--- src/rtl/bnn_pkg.sv ---
// Shared constants and types for the BNN activation path.
// The packer and its output slot take their parameter defaults from here.
package bnn_pkg;

  localparam int BNN_WIDTH       = 32;
  localparam int BNN_LEN_W       = 6;
  localparam int BNN_DEFAULT_LEN = 9;

  typedef logic [BNN_WIDTH-1:0] bnn_word_t;
  typedef logic [BNN_LEN_W-1:0] bnn_cnt_t;

endpackage

--- src/rtl/bnn_out_slot.sv ---
// Output holding register for packed activation words.
// A load always wins over a same-edge consume, so back-to-back words leave no bubble.
module bnn_out_slot
  import bnn_pkg::*;
#(
  parameter int WIDTH = BNN_WIDTH,
  parameter int LEN_W = BNN_LEN_W
) (
  input  logic             clk,
  input  logic             reset,
  input  logic             load,
  input  logic [WIDTH-1:0] load_word,
  input  logic [LEN_W-1:0] load_count,
  input  logic             out_ready,
  output logic             free,
  output logic             out_valid,
  output logic [WIDTH-1:0] out_word,
  output logic [LEN_W-1:0] out_count
);

  logic             valid_q, valid_d;
  logic [WIDTH-1:0] word_q, word_d;
  logic [LEN_W-1:0] count_q, count_d;

  assign free      = !valid_q || out_ready;
  assign out_valid = valid_q;
  assign out_word  = word_q;
  assign out_count = count_q;

  always_comb begin
    valid_d = valid_q;
    word_d  = word_q;
    count_d = count_q;
    if (load) begin
      valid_d = 1'b1;
      word_d  = load_word;
      count_d = load_count;
    end else if (out_ready) begin
      valid_d = 1'b0;
    end
  end

  always_ff @(posedge clk or negedge reset) begin
    if (!reset) begin
      valid_q <= 1'b0;
      word_q  <= '0;
      count_q <= '0;
    end else begin
      valid_q <= valid_d;
      word_q  <= word_d;
      count_q <= count_d;
    end
  end

endmodule

--- src/rtl/bnn_act_packer.sv ---
// Packs 1-bit threshold activations LSB-first into words for the next layer.
// A completed word that cannot enter the output slot waits in the accumulator (pending).
module bnn_act_packer
  import bnn_pkg::*;
#(
  parameter int WIDTH       = BNN_WIDTH,
  parameter int LEN_W       = BNN_LEN_W,
  parameter int DEFAULT_LEN = BNN_DEFAULT_LEN
) (
  input  logic             clk,
  input  logic             reset,
  input  logic             in_valid,
  input  logic             in_bit,
  output logic             in_ready,
  input  logic             flush,
  input  logic             len_we,
  input  logic [LEN_W-1:0] len_in,
  output logic             len_err,
  output logic             out_valid,
  input  logic             out_ready,
  output logic [WIDTH-1:0] out_word,
  output logic [LEN_W-1:0] out_count
);

  localparam logic [LEN_W-1:0] FULL_LEN  = LEN_W'(WIDTH);
  localparam logic [LEN_W-1:0] RESET_LEN = LEN_W'(DEFAULT_LEN);

  logic [WIDTH-1:0] acc_word_q, acc_word_d;
  logic [LEN_W-1:0] acc_cnt_q, acc_cnt_d;
  logic [LEN_W-1:0] pack_len_q, pack_len_d;
  logic             pending_q, pending_d;
  logic             len_err_q, len_err_d;

  logic             accept;
  logic             complete;
  logic             slot_free;
  logic             load;
  logic [WIDTH-1:0] merged_word;
  logic [LEN_W-1:0] merged_cnt;

  assign in_ready = !pending_q;
  assign accept   = in_valid && !pending_q;
  assign len_err  = len_err_q;

  // Accumulator contents after this cycle's bit; flush is judged on this view.
  always_comb begin
    merged_word = acc_word_q;
    merged_cnt  = acc_cnt_q;
    if (accept) begin
      merged_word = acc_word_q | (WIDTH'(in_bit) << acc_cnt_q);
      merged_cnt  = acc_cnt_q + LEN_W'(1);
    end
  end

  assign complete = !pending_q &&
                    ((accept && (merged_cnt == pack_len_q)) ||
                     (flush && (merged_cnt != '0)));

  // While pending the accumulator is frozen, so merged_* equals the pending word.
  always_comb begin
    acc_word_d = merged_word;
    acc_cnt_d  = merged_cnt;
    pending_d  = pending_q;
    load       = 1'b0;
    if (pending_q) begin
      if (slot_free) begin
        load       = 1'b1;
        acc_word_d = '0;
        acc_cnt_d  = '0;
        pending_d  = 1'b0;
      end
    end else if (complete) begin
      if (slot_free) begin
        load       = 1'b1;
        acc_word_d = '0;
        acc_cnt_d  = '0;
      end else begin
        pending_d = 1'b1;
      end
    end
  end

  always_comb begin
    pack_len_d = pack_len_q;
    len_err_d  = 1'b0;
    if (len_we) begin
      if ((acc_cnt_q == '0) && !pending_q && !accept) begin
        pack_len_d = ((len_in == '0) || (len_in > FULL_LEN)) ? FULL_LEN : len_in;
      end else begin
        len_err_d = 1'b1;
      end
    end
  end

  always_ff @(posedge clk or negedge reset) begin
    if (!reset) begin
      acc_word_q <= '0;
      acc_cnt_q  <= '0;
      pending_q  <= 1'b0;
      pack_len_q <= RESET_LEN;
      len_err_q  <= 1'b0;
    end else begin
      acc_word_q <= acc_word_d;
      acc_cnt_q  <= acc_cnt_d;
      pending_q  <= pending_d;
      pack_len_q <= pack_len_d;
      len_err_q  <= len_err_d;
    end
  end

  bnn_out_slot #(
    .WIDTH(WIDTH),
    .LEN_W(LEN_W)
  ) u_out_slot (
    .clk       (clk),
    .reset     (reset),
    .load      (load),
    .load_word (merged_word),
    .load_count(merged_cnt),
    .out_ready (out_ready),
    .free      (slot_free),
    .out_valid (out_valid),
    .out_word  (out_word),
    .out_count (out_count)
  );

endmodule
--- config.mk ---
export PLATFORM = asap7
export DESIGN_NAME = bnn_act_packer
export DESIGN_NICKNAME = d
export VERILOG_FILES = /design/src/rtl/bnn_pkg.sv /design/src/rtl/bnn_out_slot.sv /design/src/rtl/bnn_act_packer.sv
export SDC_FILE = /design/constraint.sdc
export NUM_CORES = 1
export LEC_CHECK = 0
export BUFFER_PORTS_ARGS = -buffer_cell BUFx2_ASAP7_75t_R
export CELL_PAD_IN_SITES_DETAIL_PLACEMENT = 1
export CELL_PAD_IN_SITES_GLOBAL_PLACEMENT = 1
export CORE_ASPECT_RATIO = 0.8
export CORE_UTILIZATION = 30
export CORNER = WC
export DETAILED_ROUTE_END_ITERATION = 7
export PLACE_DENSITY_LB_ADDON = 0.1
export SLEW_MARGIN = 30
export SYNTH_ARGS = -nofsm -noshare
export SYNTH_HDL_FRONTEND = slang
export SYNTH_HIERARCHICAL = 1
export SYNTH_MINIMUM_KEEP_SIZE = 0
export SYNTH_SLANG_ARGS = --single-unit
--- constraint.sdc ---
# times in ps, capacitances in fF
create_clock -name clk -period 1136 [get_ports clk]
set_input_delay 227.2 -clock clk [delete_from_list [all_inputs] [get_ports clk]]
set_output_delay 227.2 -clock clk [all_outputs]
set_load 1 [all_outputs]
# Word-level counts from Yosys, hierarchy flattened
# Index checks and enable logic that the tools add are counted.
word_totals:
  ff_bits: 85
  out_inout_bits: 41
  word_cells: 49
  input_bits: 13
classes:
  addsub: 1
  reduce_logical: 17
  order_cmp: 1
  mux: 19
  n_eq_ne: 1
  bitwise_logic: 1
  shift: 1
ops:
  columns: ["operator", "n"]
  rows:
  - ["two-way mux 32 bit", 4]
  - ["OR 32 bit", 1]
  - ["<< shifter 1 x 6 -> 32 bit", 1]
  - ["two-way mux 6 bit", 5]
  - ["logical NOT 6 bit", 2]
  - ["two-way mux 1 bit", 10]
  - ["adder 6 x 1 -> 6 bit (second input constant)", 1]
  - ["== test 6 bit", 1]
  - ["greater-than comparator 6 bit (second input constant)", 1]
  - ["logical AND 1 bit", 6]
  - ["nonzero test 6 bit", 1]
  - ["logical NOT 1 bit", 3]
  - ["logical OR 1 bit", 3]
  - ["AND reduction 2 bit", 1]
  - ["nonzero test 2 bit", 1]

# Depth between registers and ports, before layout
# Gate-level depths: netlist (run 1).
depth:
  word_depth: 10
  mapped_depth: 13

# By module
# Netlist (run 1), hierarchy kept.
by_module_without_submodules:
  columns: ["module", "area_each_um2", "instances", "cells_each"]
  rows:
  - ["bnn_act_packer", 36.946, 1, 263]
  - ["bnn_out_slot", 24.917, 1, 167]

# Least setup slack after synthesis (run 1)
# No wires, ideal clock.
synth_timing:
  path_kind: "input port to flip-flop"
  start: "input in_valid"
  end: "register u_out_slot.count_q[0] (netlist: u_out_slot/out_count[0])"
  required_time_ps: 1102.1
  setup_slack_ps: 405.9
  cell_stages: 12
  arrival_ps: 696.2
  path_cell_list: "NAND2x1 -> OR4x1 -> OA211x2 -> OR2x2 -> AO32x1 -> BUFx6f -> BUFx12f -> BUFx12f -> INVx2 -> BUFx3 -> BUFx4f -> AO21x2"
synth_between:
  elab_chain_len: 8
  elab_cells_between_ends: 10
  cone_classes: "1 x eq/ne; 3 x mux; 6 x reduce/logical"
synth_lines:
  columns: ["element", "line_no", "rtl"]
  rows:
  - ["start, declared", "bnn_act_packer.sv:12", "input logic in_valid,"]
  - ["logical AND 1 bit *", "bnn_act_packer.sv:42", "assign accept = in_valid && !pending_q;"]
  - ["two-way mux 6 bit", "bnn_act_packer.sv:49", "if (accept) begin"]
  - ["== test 6 bit / nonzero test 6 bit (equally long branches)", "bnn_act_packer.sv:56, bnn_act_packer.sv:57", null]
  - ["logical AND 1 bit (on tied branches)", "bnn_act_packer.sv:56, bnn_act_packer.sv:57", null]
  - ["logical OR 1 bit *", "bnn_act_packer.sv:56", "((accept && (merged_cnt == pack_len_q)) ||"]
  - ["logical AND 1 bit *", "bnn_act_packer.sv:55", "assign complete = !pending_q &&"]
  - ["two-way mux 1 bit *", "bnn_act_packer.sv:72", "end else if (complete) begin"]
  - ["two-way mux 1 bit *", "bnn_act_packer.sv:65", "if (pending_q) begin"]
  - ["via load", "bnn_act_packer.sv:37", "logic load;"]
  - ["end signal, assigned", "bnn_out_slot.sv:51", "count_q <= count_d;"]
  - ["end, declared", "bnn_out_slot.sv:23", "logic [LEN_W-1:0] count_q, count_d;"]
# The timed path passes the listed nets; every way through them passes the cells marked *.
# A chain may end at the register's enable or synchronous reset.

# Worst setup path in the final report (run 1)
layout_timing:
  start: "register acc_cnt_q[2]"
  end: "register u_out_slot.count_q[3] (netlist: u_out_slot/out_count[3])"
layout_between:
  elab_chain_len: 8
  elab_cells_between_ends: 10
  cone_classes: "1 x add/sub; 1 x eq/ne; 3 x mux; 5 x reduce/logical"
layout_lines:
  columns: ["element", "line_no", "rtl"]
  rows:
  - ["start, declared", "bnn_act_packer.sv:29", "logic [LEN_W-1:0] acc_cnt_q, acc_cnt_d;"]
  - ["start signal, assigned", "bnn_act_packer.sv:104", "acc_cnt_q <= acc_cnt_d;"]
  - ["adder 6 x 1 -> 6 bit", "bnn_act_packer.sv:51", "merged_cnt = acc_cnt_q + LEN_W'(1);"]
  - ["two-way mux 6 bit *", "bnn_act_packer.sv:49", null]
  - ["== test 6 bit / nonzero test 6 bit (equally long branches)", "bnn_act_packer.sv:56, bnn_act_packer.sv:57", null]
  - ["logical AND 1 bit (on tied branches)", "bnn_act_packer.sv:56, bnn_act_packer.sv:57", null]
  - ["logical OR 1 bit", "bnn_act_packer.sv:56", null]
  - ["logical AND 1 bit", "bnn_act_packer.sv:55", null]
  - ["two-way mux 1 bit", "bnn_act_packer.sv:72", null]
  - ["two-way mux 1 bit", "bnn_act_packer.sv:65", null]
# Mark *: on every way between the ends. The rest lies on a longest branch, timed or not.

==> summary.txt, run 1 <==
CTS
  • Hold buffer count at cts: 0
  • Clock sinks: 85
  • CTS Buf Count: 9
  • # resized after CTS: 0
  • TritonCTS clock tree: built
  • Root buf cell: BUFx4
  • Clk Latency, worst-skew pair: between 90 and 100 ps
  • H-tree levels: 3
  • Clk slew on worst S/H paths: 38 ps
  • Longest Clk Path Bufs: 2
  • Postcts setup bufs: 0

Die
  • Die area: roughly 270 µm²
  • Initial core utilization: slightly above 30%
  • Num ports: 54
  • FP Rows: 47
  • Core outline area: 202.8 µm²
  • Die H: 14.84 µm
  • Die W: 18.05 µm

Cells and area
  • Commonest non-fill, non-tap cell in the layout: INVx1
  • # diodes: 0
  • Multi-input logic area: 22.86 µm²
  • Sequential Area: 32.22 µm²
  • Filler instances: 1193
  • Most frequent cells in the layout: INVx1, DFFASRHQNx1, TIEHIx1
  • Share of cells above drive strength 1: roughly 34%
  • Finished Layout Cells: 662
  • Syn-to-layout area delta: 16.97%
  • # nets final: 576

Yosys
  • Yosys Warn Count: 33
  • Cell taking the most area after synthesis: DFFASRHQNx1
  • Mapped cell area: 61.86 µm²
  • Synth top area cells: DFFASRHQNx1, INVx1, AND2x2, OA21x2, NOR2x1
  • Adder-Cell Fraction of Synth Area: 0%
  • Cell count after synthesis: 430
  • Top cell type's share of synthesized area: 52.09%
  • Netlist cell types: 37
  • Post-synthesis xor/xnor area fraction: 1.579%
  • Sequential element share of the synthesized area: 52.09%
  • Largest family of logic cells by synthesized area: simple AND/OR/NAND/NOR gates
  • Synthesis-stage register bit count: 85
  • Simple-Gate Fraction of Synth Area: 20.60%
  • Complex-gate fraction of the synthesized area: 14.75%
  • Avg Inst Size Synth: roughly 0.14 µm²

Timing
  • Max Clk Rate: 1321 MHz
  • Setup TNS: 0 ps
  • Final Max Tran Viols: 0
  • Final Cycle Share: 66.63%
  • Slew @ Worst Pin: 195.4 ps
  • Max_slew headroom: 38.94%
  • Final Setup Violations: 0
  • Clk_skew: 6.292 ps
  • Fin. Hold Viols: 0
  • Hold slack final: roughly 98 ps
  • RSZ-0062 raised after global routing: no
  • Final min period: 757.0 ps

Job
  • MaxCap Viol Count: 0

Pwr
  • Switching Fraction: 40.34%
  • Clock share of power: approximately 27%
  • Pwr per Cell Area: roughly 2400 nW/µm²
  • Final Power: 173.4 µW
  • Sw Pwr: 69.94 µW
  • Pleak: ~800 nW
  • Pint: 102.6 µW
  • Logic pwr share: between 30% and 40%
  • Peak supply drop: 0.7000 mV
  • Flop pwr share: 35.6%

Worst setup path
  • Crit path DAT: 847 ps
  • WS Path Type: reg -> reg
  • CP bufs+invs: 1
  • Max stage delay on crit path: 154 ps
  • Startpoint Class: flop
  • Top Family by Delay on Critical Path: simple AND/OR/NAND/NOR gates
  • Worst setup path startpoint: acc_cnt_q[2]$_DFF_PN0_
  • CP endpoint kind: flop
  • Slowest CP cell: DFFASRHQNx1
  • Worst r2r src: acc_cnt_q[2]$_DFF_PN0_
  • Worst-path cell chain: OR2x6 > OR4x1 > OA211x2 > OR2x2 > AO32x2 > BUFx5 > AND2x2 > AO21x1
  • CP required: 1226 ps
  • Max FO, Critical Path: 56

Detailed routing
  • Drt pass-1 iters: 4
  • Final WL: between 1000 and 1500 µm
  • Drt initial violations: 82
  • WL/cell: 1.841 µm
  • Final ANT Viol Nets: 0
  • Routed via count: ~3800
  • Vias/cell: around 5.8
  • # DRC: 0

Placement
  • Cells after DPL: 644
  • Port buffer count: 53
  • Routability cong.: 0.5241
  • DP Wirelength: 857.1 µm

Global route
  • GR Layer Usage M3: 11.03%
  • Largest net degree at the start of global routing: 57
  • First-pass GRT wire length: 1991 µm
  • GRT Max-Usage Layer: M2
  • Grt total ovfl: 0
  • Global Route M4 Usage: under 10%
  • GRT M2 Usage: between 10% and 20%
  • All-Layer GR Usage: 5.876%
  • Vias in the first global route: roughly 3900

Status
  • Outcome: finished, final reports clean

Worst hold path
  • Hold_sp: acc_word_q[18]$_DFF_PN0_
  • HP Class: reg -> reg
## layout make-up
type                    instances  area share (%)
clock buffers                  15           2.519
clock inverters                 1          0.1612
inverters                      96           5.843
multi-input cells             229           31.59
flip-flops and latches         85           44.53
well taps                      94           3.788
tie cells                      85           5.138
repair buffers                 57           6.428
## cells by family (layout without fill, tap and decap cells)
family / after synthesis / count (layout)
flip-flops: 85 / 85
AND/OR/NAND/NOR: 133 / 133
XOR/XNOR: 6 / 6
other: 2 / 85
AO/OA/AOI/OAI: 90 / 90
buffers and inverters: 114 / 169
## power by group through the flow
stage	clock [mW]	sequential, mW	combinational [mW]
after floorplan	0	0.0602	0.0683
after global placement	0	0.0631	0.0651
after detailed placement	0	0.0632	0.0657
after CTS	0.0483	0.0618	0.0658
after global routing	0.0507	0.0624	0.0701
final	0.0467	0.0617	0.0650
## state kept, by name, summed over array words and instances, names as in the netlist
signal / flops
acc_cnt_q: 6
acc_word_q: 32
len_err: 1
pack_len_q: 6
pending_q: 1
u_out_slot/out_count: 6
u_out_slot/out_valid: 1
u_out_slot/out_word: 32
## cell usage after synthesis, drive strengths merged
master / count
INV: 96
DFFASRHQN: 85
AND3: 11
OR2: 6
OA211: 2
XNOR2: 4
OR5: 3
AO22: 1
OR4: 2
AND4: 3
AND5: 1
NAND3: 2
OA21: 34
AND2: 42
OA31: 1
AO32: 1
NAND2: 16
XOR2: 2
AOI21: 3
TIEHI: 2
AO21: 46
NOR2: 41
OR3: 6
BUF: 18
OAI21: 1
AOI211: 1
## layer usage
metal  vias up  routed length (µm)
M7           -                   0
M6           0                   0
M5           0                  28
M4          34                  73
M3         111                 563
M2        2197                 553
M1        1495                   -
## stage by stage
step,util (%),instance area [µm²],setup WS (ps)
after floorplan,-,65.49,405.9
final,35.67,72.36,379.0
after global placement,34.43,69.84,303.5
after detailed placement,34.45,69.87,302.8
after CTS,35.40,71.81,381.7
after global routing,35.67,72.36,350.6
## worst paths after layout
kind / cells past startpoint / slack, ps / to
hold reg to reg: 2 / 98 / acc_word_q[18]$_DFF_PN0_
max in group asynchronous: 3 / 853 / pack_len_q[0]$_DFFE_PN1P_
setup / recovery: 8 / 379 / u_out_slot/out_count[3]$_DFFE_PN0P_
setup reg to reg: 8 / 379 / u_out_slot/out_count[3]$_DFFE_PN0P_
hold / removal: 2 / 98 / acc_word_q[18]$_DFF_PN0_
min in group asynchronous: 1 / 133 / u_out_slot/out_word[27]$_DFFE_PN0P_
## worst register-to-register path: cells and delay by family (launching register included)
kind                   cells  stage delay (ps)
AOI/OAI and AO/OA          3              200
DFF                        1              154
and+or+nand+nor            4              282
buffers and inverters      1              115
(Power assumes the default switching activity.)
==> run 2: changes to the inputs <==
- clock period: 1136 -> 770 ps (I/O delays scaled with it)
==> summary.txt, run 2 (synthesis results as in run 1) <==
Status
  • Outcome: finished, final reports clean (unchanged)

Pwr
  • Pwr per Cell Area: 3590 nW/µm² (was 2396 nW/µm²)
  • Final Power: 259.4 µW (was 173.4 µW)
  • Peak supply drop: 1.319 mV (was 0.7000 mV)
  • Pleak: 794.5 nW (was 798.4 nW)

Detailed routing
  • # DRC: 0 (unchanged)
  • Drt pass-1 iters: 3 (was 4)
  • M4 WL: 73 µm (unchanged)
  • WL M2: 567 µm (was 553 µm)
  • Routed via count: 3833 (was 3837)
  • Final ANT Viol Nets: 0 (unchanged)
  • Final WL: 1229 µm (was 1219 µm)
  • Vias/cell: 5.764 (was 5.796)
  • WL/cell: 1.848 µm (was 1.841 µm)
  • Drt initial violations: 101 (was 82)
  • M3 wire len: 555 µm (was 563 µm)

Timing
  • Final Cycle Share: 85.07% (was 66.63%)
  • Max Clk Rate: 1527 MHz (was 1321 MHz)
  • Slew @ Worst Pin: 193.9 ps (was 195.4 ps)
  • Final min period: 655.0 ps (was 757.0 ps)
  • Max_slew headroom: 39.40% (was 38.94%)
  • Clk_skew: 6.385 ps (was 6.292 ps)
  • RSZ-0062 raised after global routing: no (unchanged)
  • Final Max Tran Viols: 0 (unchanged)
  • Final Setup Violations: 0 (unchanged)
  • Setup TNS: 0 ps (unchanged)
  • Fin. Hold Viols: 0 (unchanged)

Worst hold path
  • HP Class: in -> reg (was reg -> reg)

Cells and area
  • Most frequent cells in the layout: INVx1, DFFASRHQNx1, TIEHIx1 (unchanged)
  • Syn-to-layout area delta: 16.80% (was 16.97%)
  • Filler instances: 1187 (was 1193)
  • # nets final: 579 (was 576)
  • Final Util: 35.62% (was 35.67%)
  • Share of cells above drive strength 1: 34.68% (was 34.33%)
  • # diodes: 0 (unchanged)
  • Commonest non-fill, non-tap cell in the layout: INVx1 (unchanged)
  • Finished Cell Area: 72.26 µm² (was 72.36 µm²)

CTS
  • TritonCTS clock tree: built (unchanged)
  • Clk Latency, worst-skew pair: 95 ps (was 94 ps)
  • Clock sinks: 85 (unchanged)
  • Root buf cell: BUFx4 (unchanged)
  • Postcts setup bufs: 0 (unchanged)
  • H-tree levels: 3 (unchanged)
  • Hold buffer count at cts: 0 (unchanged)
  • Clk slew on worst S/H paths: 40 ps (was 38 ps)
  • CTS Buf Count: 9 (unchanged)
  • Longest Clk Path Bufs: 2 (unchanged)
  • # resized after CTS: 0 (unchanged)

Worst setup path
  • Crit path DAT: 745 ps (was 847 ps)
  • CP required: 860 ps (was 1226 ps)
  • Worst-path cell chain: OR2x6 > OR4x1 > OA211x2 > OR2x2 > AO32x2 > BUFx5 > AND2x2 > AO21x2 (was OR2x6 > OR4x1 > OA211x2 > OR2x2 > AO32x2 > BUFx5 > AND2x2 > AO21x1)
  • Max FO, Critical Path: 49 (was 56)
  • CP endpoint kind: flop (unchanged)
  • Startpoint Class: flop (unchanged)
  • Max stage delay on crit path: 141 ps (was 154 ps)
  • WS Path Type: reg -> reg (unchanged)
  • Slowest CP cell: DFFASRHQNx1 (unchanged)

Die
  • Num ports: 54 (unchanged)
  • Die area: 268.0 µm² (unchanged)
  • FP Rows: 47 (unchanged)
  • Die W: 18.05 µm (unchanged)
  • Die H: 14.84 µm (unchanged)
  • Core outline area: 202.8 µm² (unchanged)
  • Initial core utilization: 30.50% (unchanged)

Global route
  • Vias in the first global route: 3860 (was 3858)
  • All-Layer GR Usage: 5.849% (was 5.876%)
  • First-pass GRT wire length: 1983 µm (was 1991 µm)
  • Largest net degree at the start of global routing: 50 (was 57)
  • Grt total ovfl: 0 (unchanged)

Placement
  • Port buffer count: 53 (unchanged)
  • Routability cong.: 0.5264 (was 0.5241)
  • Placement-stage cell area: 70.28 µm² (was 69.87 µm²)
  • DP Wirelength: 897.6 µm (was 857.1 µm)

Job
  • MaxCap Viol Count: 0 (unchanged)
-- run 2: cell types whose count changed in the layout (fill, tap and decap cells not counted), sizes merged --
cell / change
BUF: +1
INV: +2
-- run 2: final timing paths --
kind | from | cells past startpoint | to | slack [ps]
min reg2reg | acc_word_q[19]$_DFF_PN0_ | 2 | acc_word_q[19]$_DFF_PN0_ | 98
max | acc_cnt_q[3]$_DFF_PN0_ | 8 | u_out_slot/out_word[23]$_DFFE_PN0P_ | 115
max reg2reg | acc_cnt_q[3]$_DFF_PN0_ | 8 | u_out_slot/out_word[23]$_DFFE_PN0P_ | 115
max in group asynchronous | reset | 2 | u_out_slot/out_word[19]$_DFFE_PN0P_ | 503
min | len_we | 3 | len_err$_DFF_PN0_ | 83
min in group asynchronous | reset | 1 | u_out_slot/out_word[24]$_DFFE_PN0P_ | 84
-- run 2: area by class of cell --
type	count	area [µm²]	share of cell area, %
multi-input combinational	229	22.86	31.64
clock inverter	3	0.2770	0.3834
sequential	85	32.22	44.59
tap	94	2.741	3.793
clock buffer	13	1.706	2.361
timing repair buffer	60	4.520	6.255
inverter	96	4.214	5.831
tie	85	3.718	5.145
-- run 2: where the power goes --
part	switching [mW]	internal [mW]	total (mW)
Combinational	0.0616	0.0373	0.0995
Clock	0.0362	0.0344	0.0706
Sequential	0.00797	0.0812	0.0893
-- run 2: metal layers --
metal,vias up,share of wire [%],track usage [%]
M7,-,0,0
M6,0,0,0
M5,0,2.7,1.716
M4,41,5.9,2.138
M3,132,45,10.65
M2,2159,46,14.32
M1,1501,-,-
-- run 2: through the flow --
step,hold WS [ps],setup slack (ps),std cells
4_1_cts,78.14,120.6,665
2_1_floorplan,95.99,113.1,513
3_3_place_gp,97.83,102.1,649
5_1_grt,76.52,99.36,665
6_report,83.14,115.0,665
3_5_place_dp,98.54,94.10,649
-- run 2: worst max-delay path: cells and delay by family, from the launching register on --
family | cells | cell delay (ps)
simple gates | 4 | 246
flops | 1 | 141
compound gates | 3 | 159
buf+inv | 1 | 81
==> run 3: changes to the inputs <==
- RECOVER_POWER: not set -> 50
==> summary.txt, run 3 (synthesis results as in run 1) <==
Cells and area
  • Share of cells above drive strength 1: 34.68% (unchanged)
  • Commonest non-fill, non-tap cell in the layout: INVx1 (unchanged)
  • # diodes: 0 (unchanged)
  • Most frequent cells in the layout: INVx1, DFFASRHQNx1, TIEHIx1 (unchanged)
  • Final Util: 35.61% (was 35.62%)
  • Finished Layout Cells: 665 (unchanged)
  • Finished Cell Area: 72.23 µm² (was 72.26 µm²)
  • Syn-to-layout area delta: 16.76% (was 16.80%)
  • # nets final: 579 (unchanged)

Timing
  • Setup TNS: 0 ps (unchanged)
  • RSZ-0062 raised after global routing: no (unchanged)
  • Setup ws final: 115.0 ps (unchanged)
  • Clk_skew: 6.385 ps (unchanged)
  • Final Max Tran Viols: 48 (was 0)
  • Hold slack final: 83.14 ps (unchanged)
  • Final Cycle Share: 85.07% (unchanged)
  • Final Setup Violations: 0 (unchanged)
  • Final min period: 655.0 ps (unchanged)
  • Max Clk Rate: 1527 MHz (unchanged)
  • Fin. Hold Viols: 0 (unchanged)
  • Max_slew headroom: -6.740% (was 39.40%)
  • Slew @ Worst Pin: 341.6 ps (was 193.9 ps)

Die
  • Num ports: 54 (unchanged)
  • Initial core utilization: 30.50% (unchanged)
  • Die H: 14.84 µm (unchanged)
  • Die W: 18.05 µm (unchanged)
  • Die area: 268.0 µm² (unchanged)
  • Core outline area: 202.8 µm² (unchanged)
  • FP Rows: 47 (unchanged)

Pwr
  • Peak supply drop: 1.320 mV (was 1.319 mV)
  • Pwr per Cell Area: 3591 nW/µm² (was 3590 nW/µm²)
  • Pint: 152.8 µW (about the same)
  • Clock share of power: 27.2% (about the same)
  • Pleak: 793.8 nW (was 794.5 nW)
  • Final Power: 259.4 µW (about the same)
  • Flop pwr share: 34.4% (about the same)
  • Logic pwr share: 38.4% (about the same)
  • Switching Fraction: 40.79% (about the same)
  • Sw Pwr: 105.8 µW (unchanged)

Worst setup path
  • Register-to-Register Path Depth: 8 (unchanged)
  • WS Path Type: reg -> reg (unchanged)
  • Max stage delay on crit path: 141 ps (about the same)
  • Startpoint Class: flop (unchanged)
  • Worst-path cell chain: OR2x6 > OR4x1 > OA211x2 > OR2x2 > AO32x2 > BUFx5 > AND2x2 > AO21x2 (unchanged)
  • Reg2reg end: u_out_slot/out_word[23]$_DFFE_PN0P_ (unchanged)
  • Crit path DAT: 745 ps (about the same)
  • CP required: 860 ps (about the same)
  • Max FO, Critical Path: 49 (unchanged)
  • Slowest CP cell: DFFASRHQNx1 (unchanged)
  • Top Family by Delay on Critical Path: simple AND/OR/NAND/NOR gates (unchanged)
  • CP bufs+invs: 1 (unchanged)
  • CP endpoint kind: flop (unchanged)
  • Crit path to: u_out_slot/out_word[23]$_DFFE_PN0P_ (unchanged)
  • Worst r2r src: acc_cnt_q[3]$_DFF_PN0_ (unchanged)
  • Critical path depth: 8 (unchanged)
  • R2R Setup Slk: 115 ps (about the same)
  • Worst setup path startpoint: acc_cnt_q[3]$_DFF_PN0_ (unchanged)

Placement
  • Routability cong.: 0.5264 (unchanged)
  • Pre-CTS setup slack: 94.10 ps (unchanged)
  • Port buffer count: 53 (unchanged)
  • DP Wirelength: 897.6 µm (unchanged)
  • Placement-stage cell area: 70.28 µm² (unchanged)
  • Cells after DPL: 649 (unchanged)

Detailed routing
  • Drt pass-1 iters: 3 (unchanged)
  • M3 wire len: 555 µm (unchanged)
  • Routed via count: 3833 (unchanged)
  • WL M2: 567 µm (unchanged)
  • Vias/cell: 5.764 (unchanged)
  • M4 WL: 73 µm (unchanged)
  • Final ANT Viol Nets: 0 (unchanged)
  • Final WL: 1229 µm (unchanged)
  • Drt initial violations: 101 (unchanged)
  • WL/cell: 1.848 µm (unchanged)
  • # DRC: 0 (unchanged)

CTS
  • Clock sinks: 85 (unchanged)
  • Hold buffer count at cts: 0 (unchanged)
  • # resized after CTS: 0 (unchanged)
  • Longest Clk Path Bufs: 2 (unchanged)
  • TritonCTS clock tree: built (unchanged)
  • Clk slew on worst S/H paths: 40 ps (about the same)
  • CTS Buf Count: 9 (unchanged)
  • Root buf cell: BUFx4 (unchanged)
  • Clk Latency, worst-skew pair: 95 ps (about the same)
  • Postcts setup bufs: 0 (unchanged)
  • H-tree levels: 3 (unchanged)

Global route
  • First-pass GRT wire length: 1983 µm (unchanged)
  • Vias in the first global route: 3860 (unchanged)
  • Largest net degree at the start of global routing: 50 (unchanged)
  • Grt total ovfl: 0 (unchanged)
  • All-Layer GR Usage: 5.849% (unchanged)

Worst hold path
  • Hold_sp: len_we (unchanged)
  • HP Class: in -> reg (unchanged)

Status
  • Violations in the final reports: slew limit
  • Outcome: finished, violations left (was finished, final reports clean)

Job
  • MaxCap Viol Count: 0 (unchanged)
[run 3: cell count changes in the layout (fill, tap and decap cells not counted)]
cell	delta
BUFx4	-1
BUFx2	+1
[run 3: layout make-up]
class / instances / area [µm²]
Timing Repair Buffer: 60 / 4.491
Clock inverter: 3 / 0.2770
Multi-Input combinational cell: 229 / 22.86
Tie cell: 85 / 3.718
Tap cell: 94 / 2.741
Sequential cell: 85 / 32.22
Clock buffer: 13 / 1.706
Inverter: 96 / 4.214
Fill cell: 1188 / 130.6
[run 3: power groups by stage]
stage               clock network (mW)  registers (mW)  logic [mW]
CTS                             0.0727          0.0894       0.101
finish                          0.0706          0.0893      0.0995
detailed placement                   0          0.0916       0.101
global placement                     0          0.0914       0.101
floorplan                            0          0.0888       0.100
global route                    0.0757          0.0902       0.107
[run 3: worst register-to-register path, stage by stage, from the launching register on]
cell and delay [ps]:
DFFASRHQNx1 141, OR2x6 67, OR4x1 80, OA211x2 58
OR2x2 38, AO32x2 62, BUFx5 81, AND2x2 83
AO21x2 39
[run 3: worst min-delay path by stage]
stage	cells past startpoint	endpoint	slack, ps
after detailed placement	2	acc_word_q[18]$_DFF_PN0_	99
after CTS	3	len_err$_DFF_PN0_	78
final	3	len_err$_DFF_PN0_	83
after global routing	3	len_err$_DFF_PN0_	77
after floorplan	2	acc_word_q[0]$_DFF_PN0_	96
after global placement	2	acc_word_q[18]$_DFF_PN0_	98
[run 3: routing by layer]
layer | share of wire (%) | vias to the layer above | track usage [%]
M1 | - | 1501 | -
M2 | 46 | 2159 | 14.32
M3 | 45 | 132 | 10.65
M4 | 5.9 | 41 | 2.138
M5 | 2.7 | 0 | 1.716
M6 | 0 | 0 | 0
M7 | 0 | - | 0
